### config.mk
export PLATFORM = asap7
export DESIGN_NAME = ahb_reg_controller
export DESIGN_NICKNAME = d
export VERILOG_FILES = /design/src/rtl/ahb_reg_controller.sv
export SDC_FILE = /design/constraint.sdc
export NUM_CORES = 1
export LEC_CHECK = 0
export BUFFER_PORTS_ARGS = -buffer_cell BUFx2_ASAP7_75t_R
export CAP_MARGIN = 20
export CORE_MARGIN = 1
export CORE_UTILIZATION = 35
export CORNER = TC
export DETAILED_ROUTE_END_ITERATION = 8
export PLACE_DENSITY = 0.81
export REMOVE_ABC_BUFFERS = 1
export SETUP_SLACK_MARGIN = 30.0
export SYNTH_ARGS = -nofsm -noshare
export SYNTH_HDL_FRONTEND = slang
export SYNTH_SLANG_ARGS = --single-unit
### constraint.sdc
# times in ps, capacitances in fF
create_clock -name i_clk -period 270 [get_ports i_clk]
set_input_delay 54 -clock i_clk [delete_from_list [all_inputs] [get_ports i_clk]]
set_output_delay 54 -clock i_clk [all_outputs]
set_load 0.5 [all_outputs]
### src/rtl/ahb_reg_controller.sv
`default_nettype none
// ============================================================================
// Module   : ahb_reg_controller
// Brief    : AHB-Lite slave in front of the USB endpoint value registers and
//            data buffer. Decodes the address phase, answers register reads
//            with zero wait states, and waits on the buffer handshake. Illegal
//            accesses and buffer timeouts get a two-cycle ERROR response.
// Revision : 1.0 - initial release
// ============================================================================
module ahb_reg_controller #(
   parameter int ADDR_WIDTH  = 4,
   parameter int BUF_TIMEOUT = 15
) (
   input  logic                  i_clk,
   input  logic                  i_nRst,
   input  logic                  i_hsel,
   input  logic [ADDR_WIDTH-1:0] i_haddr,
   input  logic [1:0]            i_htrans,
   input  logic [1:0]            i_hsize,
   input  logic                  i_hwrite,
   input  logic [31:0]           i_hwdata,
   output logic [31:0]           o_hrdata,
   output logic                  o_hready,
   output logic                  o_hresp,
   input  logic [15:0]           i_statusData,
   input  logic [15:0]           i_errorData,
   input  logic [7:0]            i_boData,
   input  logic [7:0]            i_ehtsData,
   output logic [7:0]            o_nextEHTSData,
   output logic                  o_clearError,
   output logic                  o_flush,
   output logic                  o_bufRead,
   output logic                  o_bufWrite,
   output logic [1:0]            o_bufSize,
   output logic [31:0]           o_bufWdata,
   input  logic [31:0]           i_bufRdata,
   input  logic                  i_bufAck
);

   // Counter holds 0..BUF_TIMEOUT-1 while waiting; the last value is the
   // final cycle in which an acknowledge is still honoured.
   localparam int c_CNT_W = (BUF_TIMEOUT < 2) ? 1 : $clog2(BUF_TIMEOUT + 1);
   localparam logic [c_CNT_W-1:0] c_LAST = c_CNT_W'(BUF_TIMEOUT - 1);

   typedef enum logic [2:0] {
      S_IDLE     = 3'd0,
      S_REG_ACC  = 3'd1,
      S_BUF_WAIT = 3'd2,
      S_ERR1     = 3'd3,
      S_ERR2     = 3'd4
   } state_t;

   state_t               r_state;
   state_t               w_next;
   state_t               w_dec;
   logic [3:0]           r_off;
   logic                 r_write;
   logic [1:0]           r_size;
   logic [c_CNT_W-1:0]   r_cnt;

   logic                 w_ready;
   logic                 w_valid;
   logic                 w_hi_zero;
   logic                 w_sel_buf;
   logic                 w_legal;
   logic [3:0]           w_off;

   // The slave stalls only in the first error cycle and while the buffer
   // has not acknowledged.
   assign w_ready  = (r_state != S_ERR1) && !((r_state == S_BUF_WAIT) && !i_bufAck);
   assign o_hready = w_ready;

   assign w_off     = i_haddr[3:0];
   assign w_hi_zero = ((i_haddr >> 4) == '0);
   assign w_sel_buf = w_hi_zero && (w_off[3:2] == 2'b00);
   assign w_valid   = i_hsel && w_ready && ((i_htrans == 2'b10) || (i_htrans == 2'b11));

   assign o_bufSize  = r_size;
   assign o_bufWdata = i_hwdata;

   // Legality of the transfer currently in its address phase.
   always_comb begin
      w_legal = 1'b0;
      if (w_hi_zero && (i_hsize != 2'b11)) begin
         case (w_off)
            4'h0, 4'h1, 4'h2, 4'h3: w_legal = 1'b1;
            4'h4, 4'h8:             w_legal = !i_hwrite;
            4'h6, 4'hC, 4'hD:       w_legal = 1'b1;
            default:                w_legal = 1'b0;
         endcase
      end
   end

   // Data-phase state chosen for the transfer in its address phase.
   always_comb begin
      w_dec = S_IDLE;
      if (w_valid) begin
         if (!w_legal)       w_dec = S_ERR1;
         else if (w_sel_buf) w_dec = S_BUF_WAIT;
         else                w_dec = S_REG_ACC;
      end
   end

   // State register.
   always_ff @(posedge i_clk or negedge i_nRst) begin
      if (!i_nRst) r_state <= S_IDLE;
      else         r_state <= w_next;
   end

   // Capture address-phase controls whenever a transfer is accepted.
   always_ff @(posedge i_clk or negedge i_nRst) begin
      if (!i_nRst) begin
         r_off   <= 4'h0;
         r_write <= 1'b0;
         r_size  <= 2'b00;
      end else if (w_valid) begin
         r_off   <= w_off;
         r_write <= i_hwrite;
         r_size  <= i_hsize;
      end
   end

   // Buffer wait counter, cleared whenever the buffer is not being waited on.
   always_ff @(posedge i_clk or negedge i_nRst) begin
      if (!i_nRst)                                   r_cnt <= '0;
      else if ((r_state == S_BUF_WAIT) && !i_bufAck) r_cnt <= r_cnt + c_CNT_W'(1);
      else                                           r_cnt <= '0;
   end

   // Next state and data-phase outputs.
   always_comb begin
      w_next         = r_state;
      o_hresp        = 1'b0;
      o_hrdata       = 32'h0;
      o_clearError   = 1'b0;
      o_flush        = 1'b0;
      o_bufRead      = 1'b0;
      o_bufWrite     = 1'b0;
      o_nextEHTSData = i_ehtsData;
      case (r_state)
         S_IDLE: w_next = w_dec;
         S_REG_ACC: begin
            w_next = w_dec;
            if (r_write) begin
               case (r_off)
                  4'h6:    o_clearError   = 1'b1;
                  4'hC:    o_nextEHTSData = i_hwdata[7:0];
                  4'hD:    o_flush        = i_hwdata[0];
                  default: o_clearError   = 1'b0;
               endcase
            end else begin
               case (r_off)
                  4'h4:    o_hrdata = {16'h0, i_statusData};
                  4'h6:    o_hrdata = {i_errorData, 16'h0};
                  4'h8:    o_hrdata = {24'h0, i_boData};
                  4'hC:    o_hrdata = {24'h0, i_ehtsData};
                  default: o_hrdata = 32'h0;
               endcase
            end
         end
         S_BUF_WAIT: begin
            if (i_bufAck) begin
               if (!r_write) o_hrdata = i_bufRdata;
               w_next = w_dec;
            end else begin
               o_bufRead  = !r_write;
               o_bufWrite = r_write;
               if (r_cnt == c_LAST) w_next = S_ERR1;
            end
         end
         S_ERR1: begin
            o_hresp = 1'b1;
            w_next  = S_ERR2;
         end
         S_ERR2: begin
            o_hresp = 1'b1;
            w_next  = S_IDLE;
         end
         default: w_next = S_IDLE;
      endcase
   end

endmodule
`default_nettype wire

==> results of run 1 <==
## cells in the mapped netlist, types with 6 or more instances
library cell / instances
AO22x1: 12
NAND2x1: 13
AO21x2: 8
AND3x1: 19
AO21x1: 8
BUFx3: 6
AND2x4: 20
BUFx2: 40
DFFASRHQNx1: 14
OA21x2: 21
INVx1: 11
AO32x1: 28
AND2x2: 15
OA211x2: 6
## worst max-delay path: stages (launching register included)
cell and delay [ps]:
DFFASRHQNx1 72, INVx1 34, NAND2x1 29, BUFx3 31
OA21x2 24, AO21x2 24, BUFx2 18
## power groups by stage
stage,registers [mW],logic (mW),clock network [mW]
6_report,0.0609,0.187,0.0295
3_5_place_dp,0.0625,0.170,0
2_1_floorplan,0.0764,0.0760,0
4_1_cts,0.0610,0.185,0.0300
3_3_place_gp,0.0624,0.168,0
5_1_grt,0.0614,0.195,0.0325
## kinds of logic after synthesis
group | count (synthesis) | synth area share (%)
AOI/OAI and AO/OA | 87 | 33.72
xor gates and xnor gates | 2 | 1.102
buffers and inverters | 65 | 16.53
DFF | 14 | 18.24
other | 1 | 0.1503
and+or+nand+nor | 81 | 30.26
## flip-flops by register name (all words and copies together) (netlist names)
| name | count |
|---|---|
| r_state | 3 |
| r_write | 1 |
| r_cnt | 4 |
| o_bufSize | 2 |
| r_off | 4 |
## metrics by stage
stage                     setup slack, ps  std cells
after floorplan                    -104.7        212
after global placement             -13.51        464
after detailed placement           -15.44        464
after CTS                          -58.70        476
after global routing               -69.30        477
final                              -59.74        477
## path summary, 6_finish.rpt
check                                         startpoint                  endpoint  slack [ps]  depth (start not counted)
worst max register to register    r_state[0]$_DFFE_PN0P_       r_write$_DFFE_PN0P_          45                          5
max in group asynchronous                         i_nRst      r_off[2]$_DFFE_PN0P_         239                          1
min in group i_clk                              i_hwrite       r_write$_DFFE_PN0P_          34                          2
worst max-delay path                r_off[3]$_DFFE_PN0P_         o_nextEHTSData[6]         -60                          6
worst min register to register  o_bufSize[0]$_DFFE_PN0P_  o_bufSize[0]$_DFFE_PN0P_          71                          2
worst min-delay path                              i_nRst        r_cnt[2]$_DFF_PN0_          12                          1
## metal layers
metal	global-route usage, %	share of wire [%]	vias up
M5	4.478	10	24
M6	2.456	2.5	6
M7	0	0	-
M1	-	-	1193
M2	19.57	33	1532
M4	3.788	13	123
M3	16.81	41	258
## what timing repair did
item                       4_1_cts  5_1_grt
setup buffers                    6        1
setup endpoints to repair       46       46
hold buffers                     0        0
hold endpoints to repair         0        0
pin swaps                       29        6
resized for setup               66        3
cloned                           3        0
## cell type report
class	instances	area (um^2)
fill	421	35.66
multi-input combinational	170	19.09
timing repair buffer	196	17.35
sequential	14	5.307
tap	66	1.925
inverter	14	0.6707
tie	14	0.6124
clock buffer	3	0.2187
==> flow_metrics.env, run 1 <==
export IMPL_period_share_pct=122.1
export IMPL_area_growth_pct=55.21
export IMPL_finalSetupTns_ps=-2455
export IMPL_syn_area_per_cell_um2=0.1164
export IMPL_cts_buffer_depth=2
export IMPL_die_x_um=11.12
export IMPL_rows=33
export IMPL_setup_viol=46
export IMPL_final_util_pct=55.88
export IMPL_power_density_mw_per_mm2=6144
export IMPL_relSlewSlack_pct=77.97
export IMPL_worstMarginPinSlew_ps=70.50
export IMPL_status="finished with violations"
export IMPL_synthCells=250
export IMPL_hpwl_um=801.4
export IMPL_worstPathArrival_ps=276
export IMPL_ios=205
export IMPL_path_max_fanout=6
export IMPL_slew_viol_final=0
export IMPL_postSynth_asyncResetShare_pct=100.0
export IMPL_netlist_cell_type_count=32
export IMPL_dieArea_um2=123.6
export IMPL_m4RoutedLength_um=134
export IMPL_hold_viol=0
export IMPL_synth_area_leader_cell="DFFASRHQNx1"
export IMPL_routedWlPerCell_um=2.115
export IMPL_grt_setup_unrepaired="yes"
export IMPL_crit_type="reg2out"
export IMPL_yosysSeqAreaShare_pct=18.24
export IMPL_htree_levels=1
export IMPL_drt_initial_drc_count=68
export IMPL_clkTransAtPathRegs_ps=24
export IMPL_end_kind="output pin"
export IMPL_wl_m2_um=333
export IMPL_power_switching_uw=107.2
export IMPL_ys_warnings_count=1
export IMPL_setup_ws_ps=-59.74
export IMPL_timing_fmax_ghz=3.033
export IMPL_clock_skew_ps=2.363
export IMPL_core_area_um2=80.83
export IMPL_hold_ws_ps=11.88
export IMPL_grt_pass1_wl_um=1491
export IMPL_clock_sinks=14
export IMPL_p_sw_share_pct=38.64
export IMPL_drive_gt1_share_pct=68.61
export IMPL_final_cell_area_um2=45.17
export IMPL_grt_max_degree=20
export IMPL_start_util_pct=36.00
export IMPL_synth_area_um2=29.10
export IMPL_antenna_left=0
export IMPL_clkPwrFrac_pct=10.6
export IMPL_critPathRequiredTime_ps=216
export IMPL_p_seq_share_pct=22.0
export IMPL_cts_tree="done"
export IMPL_die_h_um=11.12
export IMPL_ys_flop_type="DFFASRHQNx1"
export IMPL_vias=3136
export IMPL_first_global_vias=3110
export IMPL_min_period_ps=329.7
export IMPL_ys_ff_latch=14
export IMPL_layout_commonest_cell="BUFx2"
export IMPL_violations="negative setup slack"
export IMPL_ir_worst_vdd_uv=2206
export IMPL_max_cap_violations=0
export IMPL_placed_cell_area_um2=41.87
export IMPL_drc=0
export IMPL_p_leak_nw=49.35
export IMPL_wl_um=1009
export IMPL_synth_top_cell_area_share_pct=18.24
export IMPL_grt_usage_pct=9.351
export IMPL_overflow=0
export IMPL_wl_m3_um=412
export IMPL_numCtsBuffers=3
export IMPL_power_uw=277.5
export IMPL_synthTopCellsByArea="DFFASRHQNx1, AO32x1, AND2x4"
export IMPL_nets=538
export IMPL_root_buffer="BUFx2"
export IMPL_vias_per_cell=6.574
export IMPL_internal_power_uw=170.2
export IMPL_place_congestion=0.5483
export IMPL_final_cell_mix="BUFx2, BUFx3, BUFx6f"
export IMPL_diodes=0
export IMPL_hp_class="in2async"
export IMPL_io_buffers=155
export IMPL_clkLatencyLatePin_ps=41
export IMPL_startpoint_type="flip-flop"
export IMPL_combPwrFrac_pct=67.4
export IMPL_firstDrtPassIters=4
Note: power is estimated with default switching activity, not from simulation.
==> run 2: changes to the inputs <==
- CORE_UTILIZATION: 35 -> 37
- PLACE_DENSITY: 0.81 -> 0.84
==> run 2 against run 1 <==
  * First-iteration DRC count down 18%
  * Count of clock-buffer cells in the layout up 1
  * Setup slack worse by 4.6 ps
  * Sequential power up 2%
  * Register-to-register slack worse by 9.6 ps
  * The run still ends with negative setup slack unresolved
==> flow_metrics.env, run 2 (synthesized netlist as in run 1, its figures left out) <==
export IMPL_status="finished with violations"
export IMPL_violations="negative setup slack"
export IMPL_crit_type="reg2out"
export IMPL_hp_class="in2async"
export IMPL_timing_fmax_ghz=2.991
export IMPL_core_area_um2=76.05
export IMPL_ir_worst_vdd_uv=2752
export IMPL_critPathRequiredTime_ps=216
export IMPL_slew_viol_final=0
export IMPL_overflow=0
export IMPL_p_sw_share_pct=37.84
export IMPL_worstReg2RegStart="r_state[0]$_DFFE_PN0P_"
export IMPL_path_cells="BUFx3 -> AND2x4 -> AND5x2 -> BUFx3 -> AO32x1 -> AND2x4 -> BUFx2"
export IMPL_root_buffer="BUFx2"
export IMPL_final_cell_area_um2=45.30
export IMPL_clock_skew_ps=2.788
export IMPL_io_buffers=155
export IMPL_internal_power_uw=181.5
export IMPL_grt_usage_pct=10.05
export IMPL_power_density_mw_per_mm2=6447
export IMPL_ios=205
export IMPL_grt_max_degree=37
export IMPL_firstDrtPassIters=4
export IMPL_crit_path_top_delay_cell="DFFASRHQNx1"
export IMPL_area_growth_pct=55.66
export IMPL_drc=0
export IMPL_clkTransAtPathRegs_ps=26
export IMPL_die_x_um=10.87
export IMPL_clkLatencyLatePin_ps=42
export IMPL_setup_ws_ps=-64.29
export IMPL_p_seq_share_pct=21.2
export IMPL_die_h_um=10.87
export IMPL_finalSetupTns_ps=-2606
export IMPL_antenna_left=0
export IMPL_cts_buffer_depth=2
export IMPL_r2r_slack_ps=36
export IMPL_place_congestion=0.5365
export IMPL_numCtsBuffers=3
export IMPL_rows=32
export IMPL_worstPathArrival_ps=280
export IMPL_placed_cell_area_um2=41.67
export IMPL_setup_viol=46
export IMPL_clkPwrFrac_pct=15.0
export IMPL_vias=3253
export IMPL_first_global_vias=3206
export IMPL_nets=537
export IMPL_startpoint_type="flip-flop"
export IMPL_max_cap_violations=0
export IMPL_drt_initial_drc_count=56
export IMPL_cpPeakStageDelay_ps=62
export IMPL_dieArea_um2=118.1
export IMPL_worstReg2RegEnd="r_state[1]$_DFFE_PN0P_"
export IMPL_htree_levels=1
export IMPL_min_period_ps=334.3
export IMPL_path_max_fanout=5
export IMPL_cts_tree="done"
export IMPL_grt_setup_unrepaired="yes"
export IMPL_power_switching_uw=110.5
export IMPL_start_util_pct=38.27
export IMPL_clock_sinks=14
export IMPL_power_uw=292.0
export IMPL_final_cell_mix="BUFx2, BUFx3, BUFx6f"
export IMPL_relSlewSlack_pct=66.33
export IMPL_routedWlPerCell_um=2.171
export IMPL_drive_gt1_share_pct=69.34
export IMPL_combPwrFrac_pct=63.8
export IMPL_wl_um=1031
export IMPL_top_regs="r_cnt x4, r_off x4, r_state x3"
export IMPL_grt_pass1_wl_um=1577
export IMPL_end_kind="output pin"
export IMPL_r2r_cells=6
export IMPL_layout_commonest_cell="BUFx2"
export IMPL_hold_viol=0
export IMPL_hold_ws_ps=9.719
export IMPL_vias_per_cell=6.848
export IMPL_final_util_pct=59.57
export IMPL_period_share_pct=123.8
export IMPL_worstMarginPinSlew_ps=107.8
export IMPL_diodes=0
export IMPL_hpwl_um=815
export IMPL_p_leak_nw=49.67
-- run 2: timing repair --
action,4_1_cts,5_1_grt
cloned,2,2
hold buffers,0,0
pin swaps,34,6
setup buffers,5,3
endpoints found under the setup margin,46,46
gates resized for setup,62,16
-- run 2: routing by layer --
layer	routed length, um	global-route usage (%)	vias to the layer above	part of all wire (%)
M1	-	-	1192	-
M2	337	19.63	1631	33
M3	442	18.90	271	43
M4	125	4.213	121	12
M5	103	5.139	34	10
M6	22	2.581	4	2.1
M7	0	0	-	0
-- run 2: worst max-delay path by stage --
stage	to	slack, ps	start
2_1_floorplan	o_nextEHTSData[0]	-105	r_write$_DFFE_PN0P_
3_3_place_gp	o_hrdata[17]	-12	r_state[1]$_DFFE_PN0P_
3_5_place_dp	o_hrdata[8]	-13	r_state[1]$_DFFE_PN0P_
4_1_cts	o_hrdata[25]	-63	r_off[3]$_DFFE_PN0P_
5_1_grt	o_hrdata[8]	-72	r_state[0]$_DFFE_PN0P_
6_report	o_hrdata[25]	-64	r_state[2]$_DFFE_PN0P_
-- run 2: through the flow --
step / std cells / setup WS, ps
finish: 475 / -64.29
global route: 475 / -72.44
CTS: 470 / -62.54
detailed placement: 459 / -12.95
global placement: 459 / -12.09
floorplan: 212 / -104.7
-- run 2: layout make-up --
class | count | area, um^2
inverters | 14 | 0.6998
fillers | 423 | 30.75
tie cells | 14 | 0.6124
flip-flops and latches | 14 | 5.307
multi-input cells | 170 | 19.14
repair buffers | 195 | 17.28
well taps | 64 | 1.866
clock buffers | 4 | 0.3937
-- run 2: power groups by stage --
stage / Combinational, mW / Sequential (mW) / Clock [mW]
floorplan: 0.0760 / 0.0764 / 0
global placement: 0.166 / 0.0631 / 0
detailed placement: 0.168 / 0.0633 / 0
CTS: 0.179 / 0.0618 / 0.0436
global route: 0.194 / 0.0625 / 0.0454
finish: 0.186 / 0.0619 / 0.0439
-- run 2: worst max-delay path, delay by kind of cell, from the launching register on --
| family | cells | cell delay, ps |
|---|---|---|
| AOI/OAI and AO/OA | 1 | 27 |
| buffers and inverters | 3 | 68 |
| and+or+nand+nor | 3 | 80 |
| DFF | 1 | 62 |
==> run 3: changes to the inputs <==
- ABC_AREA: not set -> 1
- CORE_UTILIZATION: 37 -> 39
==> run 3 against run 2 <==
  * The flow still finishes with violations (negative setup slack)
  * Critical path type unchanged
  * Sequential power up 2%
  * Non-clock buffer count fell by 2
  * Largest power group unchanged
  * Final cell count grew 16%
==> flow_metrics.env, run 3 <==
export IMPL_clkTransAtPathRegs_ps=23
export IMPL_slew_viol_final=0
export IMPL_ios=205
export IMPL_hp_class="in2async"
export IMPL_end_kind="output pin"
export IMPL_m4RoutedLength_um=160
export IMPL_path_max_fanout=8
export IMPL_syn_area_per_cell_um2=0.1069
export IMPL_setup_ws_ps=-51.21
export IMPL_dieArea_um2=131.2
export IMPL_power_density_mw_per_mm2=7117
export IMPL_hold_ws_ps=12.02
export IMPL_cts_buffer_depth=2
export IMPL_final_cell_mix="BUFx2, NAND2x1, BUFx3"
export IMPL_synth_area_leader_cell="DFFASRHQNx1"
export IMPL_grt_pass1_wl_um=1680
export IMPL_io_buffers=155
export IMPL_finalSetupTns_ps=-1992
export IMPL_synth_most_common_cell="NAND2x1"
export IMPL_start_util_pct=40.42
export IMPL_clkLatencyLatePin_ps=41
export IMPL_firstDrtPassIters=3
export IMPL_grt_max_degree=28
export IMPL_grt_setup_unrepaired="yes"
export IMPL_wl_m2_um=313
export IMPL_ys_flop_type="DFFASRHQNx1"
export IMPL_wl_um=1088
export IMPL_ys_top_cells_by_count="NAND2x1, BUFx2, AND3x1"
export IMPL_worstPathArrival_ps=267
export IMPL_critPathRequiredTime_ps=216
export IMPL_placed_cell_area_um2=46.77
export IMPL_relSlewSlack_pct=74.28
export IMPL_grt_usage_pct=9.819
export IMPL_hpwl_um=886.9
export IMPL_synth_top_cell_area_share_pct=15.22
export IMPL_numCtsBuffers=3
export IMPL_synthTopCellsByArea="DFFASRHQNx1, NAND2x1, AOI21x1"
export IMPL_netlist_cell_type_count=27
export IMPL_overflow=0
export IMPL_ys_ff_latch=14
export IMPL_startpoint_type="flip-flop"
export IMPL_hold_viol=0
export IMPL_power_uw=356.4
export IMPL_die_h_um=11.45
export IMPL_period_share_pct=119.0
export IMPL_synth_area_um2=34.86
export IMPL_setup_viol=45
export IMPL_layout_commonest_cell="BUFx2"
export IMPL_first_global_vias=3522
export IMPL_crit_type="reg2out"
export IMPL_hold_buffers=0
export IMPL_ir_worst_vdd_uv=2328
export IMPL_cts_tree="done"
export IMPL_worstMarginPinSlew_ps=82.30
export IMPL_min_period_ps=321.2
export IMPL_place_congestion=0.5424
export IMPL_final_cell_area_um2=50.08
export IMPL_clock_skew_ps=2.490
export IMPL_die_x_um=11.45
export IMPL_ys_warnings_count=1
export IMPL_htree_levels=1
export IMPL_vias_per_cell=6.404
export IMPL_violations="negative setup slack"
export IMPL_wl_m3_um=459
export IMPL_p_leak_nw=46.75
export IMPL_root_buffer="BUFx2"
export IMPL_core_area_um2=86.26
export IMPL_final_util_pct=58.06
export IMPL_max_cap_violations=0
export IMPL_nets=609
export IMPL_top_regs="r_cnt x4, r_off x4, r_state x3"
export IMPL_drive_gt1_share_pct=47.93
export IMPL_rows=34
export IMPL_vias=3522
export IMPL_clock_sinks=14
export IMPL_diodes=0
export IMPL_routedWlPerCell_um=1.978
export IMPL_drc=0
export IMPL_antenna_left=0
export IMPL_yosysSeqAreaShare_pct=15.22
export IMPL_drt_initial_drc_count=22
export IMPL_timing_fmax_ghz=3.113
export IMPL_postSynth_asyncResetShare_pct=100.0
export IMPL_status="finished with violations"
export IMPL_nFillCells=438
export IMPL_area_growth_pct=43.66
export IMPL_synthCells=326
## run 3: cell count changes in the layout (fill, tap and decap cells not counted), sizes merged, moves of 11 or more
cell,change
NAND2,+48
AND2,-33
AO32,-28
AOI21,+27
INV,+26
OAI21,+23
NAND3,+17
AND3,+16
OR4,+15
AO22,-12
OA21,-12
AO21,-11
## run 3: area by class of cell
| class | count | area, um^2 | area share (%) |
|---|---|---|---|
| clock buffers | 3 | 0.2187 | 0.4367 |
| multi-input cells | 218 | 23.88 | 47.69 |
| tie cells | 14 | 0.6124 | 1.223 |
| repair buffers | 193 | 16.17 | 32.29 |
| well taps | 68 | 1.983 | 3.959 |
| flip-flops and latches | 14 | 5.307 | 10.60 |
| inverters | 40 | 1.910 | 3.814 |
## run 3: worst paths after layout
path | start | end | slack (ps) | cells past startpoint
max | r_off[2]$_DFFE_PN0P_ | o_hrdata[4] | -51 | 9
min | i_nRst | r_cnt[2]$_DFF_PN0_ | 12 | 1
max reg2reg | r_state[2]$_DFFE_PN0P_ | r_state[1]$_DFFE_PN0P_ | 28 | 9
min reg2reg | o_bufSize[1]$_DFFE_PN0P_ | o_bufSize[1]$_DFFE_PN0P_ | 56 | 1
max in group asynchronous | i_nRst | r_off[0]$_DFFE_PN0P_ | 239 | 1
min in group i_clk | i_hwrite | r_write$_DFFE_PN0P_ | 30 | 3
## run 3: what timing repair did
action | in CTS | in global routing
gates cloned | 4 | 0
gates resized for setup | 59 | 4
pin swaps | 9 | 12
setup buffers | 7 | 0
endpoints found under the setup margin | 55 | 55
## run 3: metrics by stage
step                      cells  setup WS [ps]
after CTS                   550         -48.47
final                       550         -51.21
after global routing        550         -58.08
after floorplan             285         -81.59
after global placement      536         -11.51
after detailed placement    536         -11.99
## run 3: cell families after synthesis
group / synth area share (%)
and+or+nand+nor: 43.87
other: 0.1255
DFF: 15.22
buffers and inverters: 19.49
AOI/OAI and AO/OA: 21.29
## run 3: per-layer routing
layer  GRT usage (%)  up-vias  share of wire, %
M6             4.391        2               4.5
M2             18.24     1721                29
M7                 0        -                 0
M3             17.66      292                42
M4             5.200      131                15
M1                 -     1342                 -
M5             4.944       34               9.7
## run 3: where the power goes
part | internal, mW | switching [mW] | total [mW] | leakage [nW]
registers | 0.0556 | 0.00741 | 0.0630 | 2.23
logic | 0.115 | 0.149 | 0.264 | 44.3
clock network | 0.0115 | 0.0178 | 0.0293 | 0.205
## run 3: worst max-delay path, stage by stage (launching register included)
cell	delay [ps]
DFFASRHQNx1	65
BUFx3	28
INVx2	9
NOR2x1	12
BUFx6f	29
NAND3x1	20
NAND2x1	12
OAI21x1	14
AOI21x1	10
BUFx3	22
